**config.mk**
```make
export PLATFORM = asap7
export DESIGN_NAME = read_logic_header_multi_flat
export DESIGN_NICKNAME = d
export VERILOG_FILES = /design/src/rtl/read_logic_header_multi_if.sv /design/src/rtl/read_logic_header_multi.sv /design/src/flat_wrapper.sv
export SDC_FILE = /design/constraint.sdc
export NUM_CORES = 1
export LEC_CHECK = 0
export BUFFER_PORTS_ARGS = -buffer_cell BUFx2_ASAP7_75t_R
export CAP_MARGIN = 15
export CORE_MARGIN = 1.2
export CORE_UTILIZATION = 45
export CORNER = WC
export CTS_BUF_LIST = BUFx8_ASAP7_75t_R
export DETAILED_ROUTE_END_ITERATION = 16
export GPL_ROUTABILITY_DRIVEN = 0
export PLACE_DENSITY = 0.69
export RECOVER_POWER = 50
export SYNTH_ARGS = -nofsm -noshare
export SYNTH_HDL_FRONTEND = slang
export SYNTH_SLANG_ARGS = --single-unit
```
**constraint.sdc**
```tcl
# times in ps, capacitances in fF
create_clock -name clk -period 1120 [get_ports clk]
set_input_delay 56 -clock clk [delete_from_list [all_inputs] [get_ports clk]]
set_output_delay 56 -clock clk [all_outputs]
set_load 10 [all_outputs]
```
**src/rtl/read_logic_header_multi_if.sv**
```systemverilog
// Bus bundle for read_logic_header_multi: read/commit strobes, header register
// writes and the per-line read-side view. clk/rst stay outside the bundle.
interface read_logic_header_multi_if #(
    parameter int CHAR_WIDTH = 9,
    parameter int LINE_WIDTH = 3,
    parameter int VLAN_WIDTH = 4
) ();
    logic                             rd_char_incr;
    logic                             rd_newline;
    logic                             wr_commit;
    logic                             we_rgs;
    logic                             tlastarray_cs_rgs;
    logic [LINE_WIDTH+CHAR_WIDTH-1:0] wr_ptr_rgs;
    logic [7:0]                       tdata_rgs;

    logic [VLAN_WIDTH+CHAR_WIDTH-1:0] rd_ptr;
    logic [LINE_WIDTH-1:0]            rd_ptr_line;
    logic                             tlast_flag;
    logic [15:0]                      body_length;
    logic [LINE_WIDTH:0]              lines_avail;
    logic                             full;
    logic                             empty;
    logic                             ovf_err;
    logic                             unf_err;

    modport master (
        output rd_char_incr, rd_newline, wr_commit, we_rgs, tlastarray_cs_rgs,
               wr_ptr_rgs, tdata_rgs,
        input  rd_ptr, rd_ptr_line, tlast_flag, body_length, lines_avail,
               full, empty, ovf_err, unf_err
    );

    modport slave (
        input  rd_char_incr, rd_newline, wr_commit, we_rgs, tlastarray_cs_rgs,
               wr_ptr_rgs, tdata_rgs,
        output rd_ptr, rd_ptr_line, tlast_flag, body_length, lines_avail,
               full, empty, ovf_err, unf_err
    );
endinterface

```
**src/rtl/read_logic_header_multi.sv**
```systemverilog
// Read-side pointer and per-line header store for a multi-line packet buffer.
// Define READ_HDR_CHAR_CLAMP_EN to saturate the char offset instead of wrapping.
module read_logic_header_multi #(
    parameter int CHAR_WIDTH = 9,
    parameter int LINE_WIDTH = 3,
    parameter int VLAN_WIDTH = 4
) (
    input  logic                      clk,
    input  logic                      rst,
    read_logic_header_multi_if.slave  bus
);
    localparam int DEPTH = 1 << LINE_WIDTH;
    localparam logic [LINE_WIDTH:0]   FULL_COUNT = {1'b1, {LINE_WIDTH{1'b0}}};
    localparam logic [LINE_WIDTH:0]   COUNT_ONE  = (LINE_WIDTH+1)'(1);
    localparam logic [LINE_WIDTH-1:0] LINE_ONE   = LINE_WIDTH'(1);
    localparam logic [CHAR_WIDTH-1:0] CHAR_ONE   = CHAR_WIDTH'(1);
`ifdef READ_HDR_CHAR_CLAMP_EN
    localparam logic [CHAR_WIDTH-1:0] CHAR_LAST  = '1;
`endif

    logic [CHAR_WIDTH-1:0] char_off;
    logic [CHAR_WIDTH-1:0] char_next;
    logic [LINE_WIDTH-1:0] line_idx;
    logic [LINE_WIDTH:0]   lines_avail;
    logic                  ovf_err;
    logic                  unf_err;
    logic                  is_full;
    logic                  is_empty;
    logic                  nl_accept;
    logic                  commit_accept;

    logic [LINE_WIDTH-1:0] wr_line;
    logic [CHAR_WIDTH-1:0] wr_off;

    logic                  tlast_mem   [DEPTH];
    logic [7:0]            body_hi_mem [DEPTH];
    logic [7:0]            body_lo_mem [DEPTH];
    logic [VLAN_WIDTH-1:0] vlan_mem    [DEPTH];

    assign wr_line = bus.wr_ptr_rgs[LINE_WIDTH+CHAR_WIDTH-1 -: LINE_WIDTH];
    assign wr_off  = bus.wr_ptr_rgs[CHAR_WIDTH-1:0];

    // A commit at full or a newline at empty still goes through when the
    // opposite event lands in the same cycle, judged on the pre-edge count.
    always_comb begin
        is_full       = (lines_avail == FULL_COUNT);
        is_empty      = (lines_avail == '0);
        nl_accept     = bus.rd_newline && (!is_empty || bus.wr_commit);
        commit_accept = bus.wr_commit && (!is_full || bus.rd_newline);
    end

    always_comb begin
        char_next = char_off;
        if (nl_accept) begin
            char_next = '0;
        end else if (bus.rd_char_incr && !bus.rd_newline) begin
`ifdef READ_HDR_CHAR_CLAMP_EN
            if (char_off != CHAR_LAST) begin
                char_next = char_off + CHAR_ONE;
            end
`else
            char_next = char_off + CHAR_ONE;
`endif
        end
    end

    always_ff @(posedge clk) begin
        if (rst) begin
            char_off    <= '0;
            line_idx    <= '0;
            lines_avail <= '0;
            ovf_err     <= 1'b0;
            unf_err     <= 1'b0;
        end else begin
            char_off <= char_next;
            if (nl_accept) begin
                line_idx <= line_idx + LINE_ONE;
            end
            if (commit_accept && !nl_accept) begin
                lines_avail <= lines_avail + COUNT_ONE;
            end else if (nl_accept && !commit_accept) begin
                lines_avail <= lines_avail - COUNT_ONE;
            end
            if (bus.wr_commit && !commit_accept) begin
                ovf_err <= 1'b1;
            end
            if (bus.rd_newline && !nl_accept) begin
                unf_err <= 1'b1;
            end
        end
    end

    // Header arrays carry no reset so their contents survive a pointer reset.
    always_ff @(posedge clk) begin
        if (!rst && bus.we_rgs) begin
            if (bus.tlastarray_cs_rgs) begin
                tlast_mem[wr_line] <= bus.tdata_rgs[0];
            end else begin
                case (wr_off)
                    CHAR_WIDTH'(0): body_hi_mem[wr_line] <= bus.tdata_rgs;
                    CHAR_WIDTH'(1): body_lo_mem[wr_line] <= bus.tdata_rgs;
                    CHAR_WIDTH'(2): vlan_mem[wr_line]    <= bus.tdata_rgs[VLAN_WIDTH-1:0];
                    default: ;
                endcase
            end
        end
    end

    assign bus.rd_ptr      = {vlan_mem[line_idx], char_off};
    assign bus.rd_ptr_line = line_idx;
    assign bus.tlast_flag  = tlast_mem[line_idx];
    assign bus.body_length = {body_hi_mem[line_idx], body_lo_mem[line_idx]};
    assign bus.lines_avail = lines_avail;
    assign bus.full        = is_full;
    assign bus.empty       = is_empty;
    assign bus.ovf_err     = ovf_err;
    assign bus.unf_err     = unf_err;
endmodule

```
**src/flat_wrapper.sv**
```systemverilog
// flat-port wrapper written by rule: the top's interface ports become plain ports
module read_logic_header_multi_flat 
#(
    parameter int CHAR_WIDTH = 9,
    parameter int LINE_WIDTH = 3,
    parameter int VLAN_WIDTH = 4
)
  (clk, rst, bus_rd_char_incr, bus_rd_newline, bus_wr_commit, bus_we_rgs, bus_tlastarray_cs_rgs, bus_wr_ptr_rgs, bus_tdata_rgs, bus_rd_ptr, bus_rd_ptr_line, bus_tlast_flag, bus_body_length, bus_lines_avail, bus_full, bus_empty, bus_ovf_err, bus_unf_err);
  read_logic_header_multi_if #(.CHAR_WIDTH(CHAR_WIDTH), .LINE_WIDTH(LINE_WIDTH), .VLAN_WIDTH(VLAN_WIDTH)) bus_i ();
  input  logic clk;
  input  logic rst;
  input wire logic [$bits(bus_i.rd_char_incr)-1:0] bus_rd_char_incr;
  input wire logic [$bits(bus_i.rd_newline)-1:0] bus_rd_newline;
  input wire logic [$bits(bus_i.wr_commit)-1:0] bus_wr_commit;
  input wire logic [$bits(bus_i.we_rgs)-1:0] bus_we_rgs;
  input wire logic [$bits(bus_i.tlastarray_cs_rgs)-1:0] bus_tlastarray_cs_rgs;
  input wire logic [$bits(bus_i.wr_ptr_rgs)-1:0] bus_wr_ptr_rgs;
  input wire logic [$bits(bus_i.tdata_rgs)-1:0] bus_tdata_rgs;
  output wire logic [$bits(bus_i.rd_ptr)-1:0] bus_rd_ptr;
  output wire logic [$bits(bus_i.rd_ptr_line)-1:0] bus_rd_ptr_line;
  output wire logic [$bits(bus_i.tlast_flag)-1:0] bus_tlast_flag;
  output wire logic [$bits(bus_i.body_length)-1:0] bus_body_length;
  output wire logic [$bits(bus_i.lines_avail)-1:0] bus_lines_avail;
  output wire logic [$bits(bus_i.full)-1:0] bus_full;
  output wire logic [$bits(bus_i.empty)-1:0] bus_empty;
  output wire logic [$bits(bus_i.ovf_err)-1:0] bus_ovf_err;
  output wire logic [$bits(bus_i.unf_err)-1:0] bus_unf_err;
  assign bus_i.rd_char_incr = bus_rd_char_incr;
  assign bus_i.rd_newline = bus_rd_newline;
  assign bus_i.wr_commit = bus_wr_commit;
  assign bus_i.we_rgs = bus_we_rgs;
  assign bus_i.tlastarray_cs_rgs = bus_tlastarray_cs_rgs;
  assign bus_i.wr_ptr_rgs = bus_wr_ptr_rgs;
  assign bus_i.tdata_rgs = bus_tdata_rgs;
  assign bus_rd_ptr = bus_i.rd_ptr;
  assign bus_rd_ptr_line = bus_i.rd_ptr_line;
  assign bus_tlast_flag = bus_i.tlast_flag;
  assign bus_body_length = bus_i.body_length;
  assign bus_lines_avail = bus_i.lines_avail;
  assign bus_full = bus_i.full;
  assign bus_empty = bus_i.empty;
  assign bus_ovf_err = bus_i.ovf_err;
  assign bus_unf_err = bus_i.unf_err;
  read_logic_header_multi #(.CHAR_WIDTH(CHAR_WIDTH), .LINE_WIDTH(LINE_WIDTH), .VLAN_WIDTH(VLAN_WIDTH)) u_core (.clk(clk), .rst(rst), .bus(bus_i));
endmodule
```
# Yosys cells after proc, flatten, opt, wreduce, memory -nomap -nowiden
# Memories as Yosys holds them, arrays and structs flattened. A register that Yosys moved wholly into a read port is not among the register bits.
# Index checks and enable logic that the tools add are counted.
# word_totals
ramBits	168
ff_bits	18
elab_cells	61
memories	4
# classes
reduce_logical	20
mux	25
add_sub_neg	4
n_eq_ne	3
# mem_list
name	words	width	read_ports	rd_ports_with_merged_regs	write_ports	line_no	text
u_core.body_hi_mem	8	8	1	1	1	read_logic_header_multi.sv:36	logic [7:0] body_hi_mem [DEPTH];
u_core.body_lo_mem	8	8	1	1	1	read_logic_header_multi.sv:37	logic [7:0] body_lo_mem [DEPTH];
u_core.vlan_mem	8	4	1	1	1	read_logic_header_multi.sv:38	logic [VLAN_WIDTH-1:0] vlan_mem [DEPTH];
u_core.tlast_mem	8	1	1	1	1	read_logic_header_multi.sv:35	logic tlast_mem [DEPTH];
# ops
cell	count
$mux W3	8
$mux W1	15
$add A9 B1 Y9 const B	1
$eq A9 B1 Y1 const B	1
$eq A9 B2 Y1 const B	1
$logic_not A9 Y1	1
$logic_and A1 B1 Y1	8
$mux W4	2
$logic_not A1 Y1	6
$add A4 B1 Y4 const B	1
$eq A4 B4 Y1 const B	1
$logic_not A4 Y1	1
$sub A4 B1 Y4 const B	1
$add A3 B1 Y3 const B	1
$logic_or A1 B1 Y1	2
$reduce_bool A2 Y1	1
$reduce_or A2 Y1	1

# Longest topological paths before layout
# Gate-level depths: netlist of run 1.
# depth
word_depth	8
depth_mapped	7
ltp_nobuf	4

# Worst setup path before layout of run 1
# OpenSTA, ideal clock, no wires.
# synth_timing
path_type	reg2out
startpoint	reg (tool-made name)
endpoint	out bus_body_length[4]
path_slack_ps	687.3
stages_incl_launch_ff	8
arrival_ps	376.7
cell_sequence	DFFHQNx1 BUFx2 BUFx2 BUFx2 NOR2x1 AO21x1 AO21x1 OA21x2
# synth_lines
element	line_no	text
end: declaration	flat_wrapper.sv:22	output wire logic [$bits(bus_i.body_length)-1:0] bus_body_length;

==> metrics, run 1 <==
cell chain of the critical path INVx1 -> BUFx2 -> OA211x2 -> OR3x1 -> OA21x2 -> BUFx2; fin nets 1172; slew margin rel. -44.32%; critical path endpoint category output pin; number of buffers and inverters on the critical path 3; CTS tree built; leakage power 1.914 uW; number of port buffers 67; post-detail-place hpwl between 2 and 2.5 mm; full die area between 400 and 500 um2; insertion delay to the later sink of the worst-skew pair between 90 and 100 ps; post-detailed-route via-to-cell ratio approximately 8.2; switching power around 100 uW; critical path depth 6; path type of the worst setup path reg2out; number of distinct library cells after synthesis 30; number of I/O pins 68; maximum clock insertion buffer count 2; Netlist Area Pre-Place 143.9 um2; Critical R2R Launch u_core.bus.lines_avail[2]; Post-Route Setup TNS 0 ps; row cnt between 60 and 70; final hold slack roughly 14 ps; Worst R2R Setup Slack roughly 720 ps; worst hold path stage count 3; synthesis-to-layout area growth 2.684%; required time at the endpoint of the critical path ~1100 ps; post-route antenna net violation count 0; fraction of layout cells with a size suffix above 1 between 20% and 30%; clock-pin slew of the registers on the worst-case setup and hold paths about 32 ps; placed insts 1255; filler-free cell count of the finished design about 1300; worst min-delay path category in2reg; Min-Delay Startpoint rst; outcome finished, violations left; total track usage under 10%; final critical-path required period around 780 ps; peak supply drop ~0.78 mV; cell with the largest stage delay on the worst path DFFHQNx3; grt ovf 0; count of yosys warnings during synthesis 1; vias in the first global route 9074; setup repair after global routing missed its margin false; sequential fraction of the synthesis area approximately two fifths; post-DR wirelength/cell 2.483 um; highest clock rate 1290 MHz; First DRT Iteration DRCs 333; Flop pwr share 49.8%; Final Power 334.3 uW; crit path to bus_body_length[3]; power density of the placed cells between 2000 and 2500 nW/um2; slew at the pin closest to its max-slew limit roughly 460 ps; number of vias after detailed routing between 10000 and 15000; number of diodes 0; failing checks slew limit; DRC violation count after routing 0; Max Cap Violations 0; Num Clock Sinks approximately 190; length in cells of the worst reg-to-reg path 4; reg-to-reg endpoint u_core.char_off[7]; post_cts resized 0; Final Skew ~7.4 ps; Synth Register Bits about 190; Num CTS Buffers 17; Root Driver BUFx8; final worst-path cycle share 69.23%; switch share slightly above 30%; average footprint of a synthesized cell roughly 0.12 um2; internal power approximately 230 uW; Total Wirelength between 3 and 4 mm; height of the chip about 20 um; CP max FO 48; number of H-tree branching levels 4; Initial Util between 40% and 50%; number of pins exceeding their max-slew limit in the final report about 200; cell seen most often among critical-path stages BUFx2; critical path launch point type flop; wire length of the first global-routing pass a little under 5 mm; number of cells produced by synthesis about 1200; area inside the core boundary roughly 310 um2; cell family with the largest share of critical-path delay buffers and inverters; count of final setup violators 0; critical path arrival between 700 and 800 ps; Clock Power Share between 30% and 40%; largest net degree at the start of global routing 73; Net Count, Synth roughly 1200; Gate power share 18.5%; final hold violations 0; highest cell delay on the worst timing path 183 ps; Die W between 20 and 25 um; drt first pass iters 4
==> worst min path at each step <==
stage | end | slack, ps
floorplan | u_core.bus.lines_avail[3] | 89
global placement | u_core.vlan_mem[3][3] | 96
detailed placement | u_core.bus.lines_avail[3] | 96
CTS | u_core.bus.lines_avail[3] | 10
global route | u_core.bus.lines_avail[3] | 10
finish | u_core.bus.lines_avail[3] | 14
==> power groups by stage <==
stage	clock network [uW]	registers, uW	logic (uW)
finish	106	167	61.9
global route	111	167	64.0
CTS	106	167	61.6
detailed placement	0	172	61.4
global placement	0	172	61.4
floorplan	0	169	57.0
==> layer usage <==
metal | vias to the layer above | routed length, um | global-route usage (%)
M7 | - | 0 | 0
M5 | 0 | 75 | 1.956
M2 | 5784 | 1281 | 22.95
M4 | 69 | 342 | 2.559
M3 | 711 | 1498 | 17.73
M1 | 4060 | - | -
M6 | 0 | 0 | 0
==> state kept, by name (all words and copies together) (netlist names), named ones only <==
signal and count:
u_core.body_hi_mem 64, u_core.body_lo_mem 64, u_core.bus.lines_avail 4, u_core.bus.ovf_err 1, u_core.bus.rd_ptr_line 3, u_core.bus.unf_err 1, u_core.char_off 9, u_core.tlast_mem 8
u_core.vlan_mem 32
==> repair_timing <==
| action | 4_1_cts | 5_1_grt |
|---|---|---|
| setup buffers | 0 | 0 |
| endpoints found under the hold margin | 1 | 0 |
| hold buffers | 1 | 0 |
==> cell type report <==
cell class	count	area, um2
Clock buffer	18	3.149
Clock inverter	14	1.356
Fill cell	1603	164.9
Inverter	155	6.780
Multi-Input combinational cell	706	72.00
Sequential cell	189	55.17
Tap cell	130	3.791
Timing Repair Buffer	76	5.570
==> cell usage after synthesis <==
master,count,area (um2)
AND2x2,12,1.050
AND3x1,25,2.187
AND4x1,5,0.5103
AND5x1,97,11.31
AO21x1,125,10.94
AO21x2,16,1.633
AO31x2,4,0.9331
AOI211x1,1,0.1750
AOI21x1,5,0.5832
AOI221x1,1,0.2041
BUFx12f,5,1.312
BUFx2,101,7.363
BUFx3,9,0.7873
BUFx6f,4,0.5832
DFFHQNx1,189,55.11
INVx1,155,6.780
NAND2x1,72,6.299
NAND3x1,1,0.1604
NOR2x1,18,1.575
NOR3x1,1,0.1604
OA211x2,71,8.281
OA21x2,88,8.981
OAI21x1,75,8.748
OR2x2,24,2.100
OR3x1,52,4.549
OR3x2,2,0.2041
OR4x1,2,0.2041
OR4x2,1,0.1166
OR5x1,4,0.4666
XNOR2x2,4,0.6415
==> cells in the final DEF, fill, tap and decap left out, types with 3 or more instances in the layout <==
master | synthesis | layout
AND3x1 | 25 | 25
DFFHQNx1 | 189 | 187
BUFx8 | 0 | 18
INVx4 | 0 | 4
AO31x2 | 4 | 4
AO21x1 | 125 | 125
OA211x2 | 71 | 71
AND5x1 | 97 | 97
INVx3 | 0 | 5
OR5x1 | 4 | 4
OR3x1 | 52 | 52
AND2x2 | 12 | 12
XNOR2x2 | 4 | 4
AOI21x1 | 5 | 5
NOR2x1 | 18 | 18
NAND2x1 | 72 | 72
INVx1 | 155 | 156
OA21x2 | 88 | 88
AND4x1 | 5 | 5
AO21x2 | 16 | 16
OAI21x1 | 75 | 75
OR2x2 | 24 | 24
OR4x1 | 2 | 3
BUFx2 | 101 | 74
==> metrics by stage <==
step / util, % / worst slack, ps / cell area (um2)
floorplan: - / 687.3 / 143.9
global placement: 45.83 / 469.9 / 143.3
detailed placement: 45.83 / 459.6 / 143.3
CTS: 47.29 / 351.5 / 147.9
global route: 47.26 / 321.0 / 147.8
finish: 47.26 / 344.7 / 147.8
==> cells by family (layout without fill, tap and decap cells) <==
| kind of cell | count (synthesis) | after routing | synth area share [%] |
|---|---|---|---|
| compound gates | 386 | 386 | 28.12 |
| simple gates | 316 | 316 | 21.46 |
| flops | 189 | 189 | 38.29 |
| buf+inv | 274 | 263 | 11.69 |
| xor+xnor | 4 | 4 | 0.4457 |
==> worst reg2reg max path: stages (launching register included) <==
cell      delay, ps
DFFHQNx1        132
AND4x1           78
AO21x1           65
AND2x2           64
AND3x1           45
Power figures use the tool's default switching activity.
==> run 2, diff against run 1 <==
--- a/config.mk
+++ b/config.mk
@@ -13,7 +13,7 @@
 export CTS_BUF_LIST = BUFx8_ASAP7_75t_R
 export DETAILED_ROUTE_END_ITERATION = 16
 export GPL_ROUTABILITY_DRIVEN = 0
-export PLACE_DENSITY = 0.69
+export PLACE_DENSITY = 0.71
 export RECOVER_POWER = 50
 export SYNTH_ARGS = -nofsm -noshare
 export SYNTH_HDL_FRONTEND = slang
==> constraint.sdc (replaced) <==
# times in ps, capacitances in fF
create_clock -name clk -period 710 [get_ports clk]
set_input_delay 35.5 -clock clk [delete_from_list [all_inputs] [get_ports clk]]
set_output_delay 35.5 -clock clk [all_outputs]
set_load 10 [all_outputs]
==> run 2 against run 1 <==
  * The run still ends with slew limit unresolved
  * Flip-flop and latch count did not move
  * Final cell count rose by 0.47%
  * Die area did not move
  * Clock skew rose by 0.37 ps
  * Wire length rose by 2.3%
  * Non-clock buffer count rose by 6
==> metrics, run 2 (synthesis gave the netlist of run 1 again) <==
setup repair after global routing missed its margin false; slew margin rel. -45.07% (-0.75 points); area inside the core boundary 312.7 um2 (unchanged); final critical-path required period 662.1 ps; fraction of layout cells with a size suffix above 1 28.87% (+0.37 points); power density of the placed cells 3546 nW/um2 (+57%); full die area 411.5 um2 (unchanged); length in cells of the worst reg-to-reg path 4 (unchanged); Die W 20.29 um (unchanged); commonest non-fill, non-tap cell in the layout DFFHQNx1; Final Skew 7.750 ps (+0.3683 ps); Total Wirelength 3.270 mm (+2.3%); total track usage 9.477% (+0.21 points); Post-Route Setup TNS 0 ps (unchanged); final hold violations 0 (unchanged); post-detail-place hpwl 2.119 mm (+2.9%); path type of the worst setup path reg2out; Num CTS Buffers 17 (unchanged); largest net degree at the start of global routing 97 (+33%); count of final setup violators 0 (unchanged); leakage power 1.932 uW (+0.94%); number of vias after detailed routing 10666 (+0.40%); number of I/O pins 68 (unchanged); worst hold path stage count 3 (unchanged); highest clock rate 1510 MHz; critical path launch point type flop; CTS tree built; number of port buffers 67 (unchanged); Root Driver BUFx8; critical path endpoint category output pin; number of diodes 0 (unchanged); number of pins exceeding their max-slew limit in the final report 97 (-52%); most crowded layer after global routing M2; worst min-delay path category in2reg; drt first pass iters 4 (unchanged); number of H-tree branching levels 4 (unchanged); top library cells by usage in the layout, fill and taps aside DFFHQNx1 (187), INVx1 (157), AO21x1 (125); M2 demand-to-capacity share in global routing 23.49% (+0.54 points); post-route antenna net violation count 0 (unchanged); Initial Util 46.03% (unchanged); Max Cap Violations 0 (unchanged); GR M4 Demand/Resource 3.285% (+0.73 points); maximum clock insertion buffer count 2 (unchanged); post-DR wirelength/cell 2.527 um (+1.8%); endpoint of the worst hold-timing path u_core.bus.unf_err; Min-Delay Startpoint bus_rd_newline; vias in the first global route 9034 (-0.44%); fin nets 1178 (+0.51%); highest cell delay on the worst timing path 161 ps (-23 ps); outcome finished, violations left; required time at the endpoint of the critical path 675 ps (-390 ps); critical path arrival 627 ps (-93 ps); top flop regs u_core.body_hi_mem x64, u_core.body_lo_mem x64, u_core.vlan_mem x32; grt ovf 0 (unchanged); Finished Core Util 47.55% (+0.29 points); slew at the pin closest to its max-slew limit 464.2 ps (+2.411 ps); cell chain of the critical path INVx1 -> OA211x2 -> AO21x1 -> OA21x2 -> BUFx2; Num Clock Sinks 189 (unchanged); First DRT Iteration DRCs 426 (+28%); CP max FO 27 (-44%); height of the chip 20.29 um (unchanged); DRC violation count after routing 0 (unchanged); cell with the largest stage delay on the worst path DFFHQNx3; row cnt 65 (unchanged); reg-to-reg endpoint u_core.char_off[8]; failing checks slew limit; final worst-path cycle share about 93%; post-detailed-route via-to-cell ratio 8.243 (about the same); fraction of M3 tracks used by global routing 17.33% (-0.40 points); wire length of the first global-routing pass 4.997 mm (+1.6%); Critical R2R Launch u_core.bus.lines_avail[2]; insertion delay to the later sink of the worst-skew pair 95 ps (about the same); Worst R2R Setup Slack 309 ps (-407 ps); synthesis-to-layout area growth 3.312%; peak supply drop 1.544 mV (+98%); clock-pin slew of the registers on the worst-case setup and hold paths 32 ps (about the same)
run 2: metrics by stage:
step | cells | setup WS, ps | total power [uW] | hold slack, ps | area (um2)
5_1_grt | 1294 | 31.08 | 538.6 | 6.964 | 148.7
2_1_floorplan | 1169 | 287.7 | 354.8 | 68.66 | 143.9
4_1_cts | 1294 | 49.27 | 527.5 | 8.507 | 148.8
3_3_place_gp | 1259 | 157.8 | 369.5 | 76.87 | 143.8
6_report | 1294 | 47.87 | 527.4 | 11.70 | 148.7
3_5_place_dp | 1259 | 155.7 | 369.1 | 75.53 | 143.8
run 2: repair_timing:
action                                  CTS  global route
setup buffers                             0             0
hold endpoints to repair                  3             0
endpoints found under the setup margin    0             0
resized for setup                         0             0
hold buffers                              3             0
run 2: power breakdown:
group	internal, uW	total (uW)	switching (uW)
clock	74.4	167	92.2
combinational	36.2	101	63.5
sequential	254	260	4.87
total	365	527	161
run 2: layout make-up:
class / count / area, um2
fillers: 1582 / 164.0
multi-input cells: 706 / 72.01
flip-flops and latches: 189 / 55.17
inverters: 155 / 6.780
repair buffers: 82 / 6.255
well taps: 130 / 3.791
clock buffers: 18 / 3.149
clock inverters: 14 / 1.560
run 2: routing by layer:
layer	up-vias	wire length, um
M7	-	0
M6	0	0
M5	0	91
M4	74	368
M3	718	1501
M2	5802	1309
M1	4072	-
run 2: worst max-delay path by stage:
stage                               endpoint
after floorplan           u_core.char_off[8]
after global placement    bus_body_length[7]
after detailed placement  bus_body_length[7]
after CTS                 bus_body_length[7]
after global routing      bus_body_length[8]
final                     bus_body_length[7]
run 2: critical path, delay by kind of cell, from the launching register on:
kind                   cells  cell delay (ps)
AOI/OAI and AO/OA          3              183
buffers and inverters      2              183
DFF                        1              161
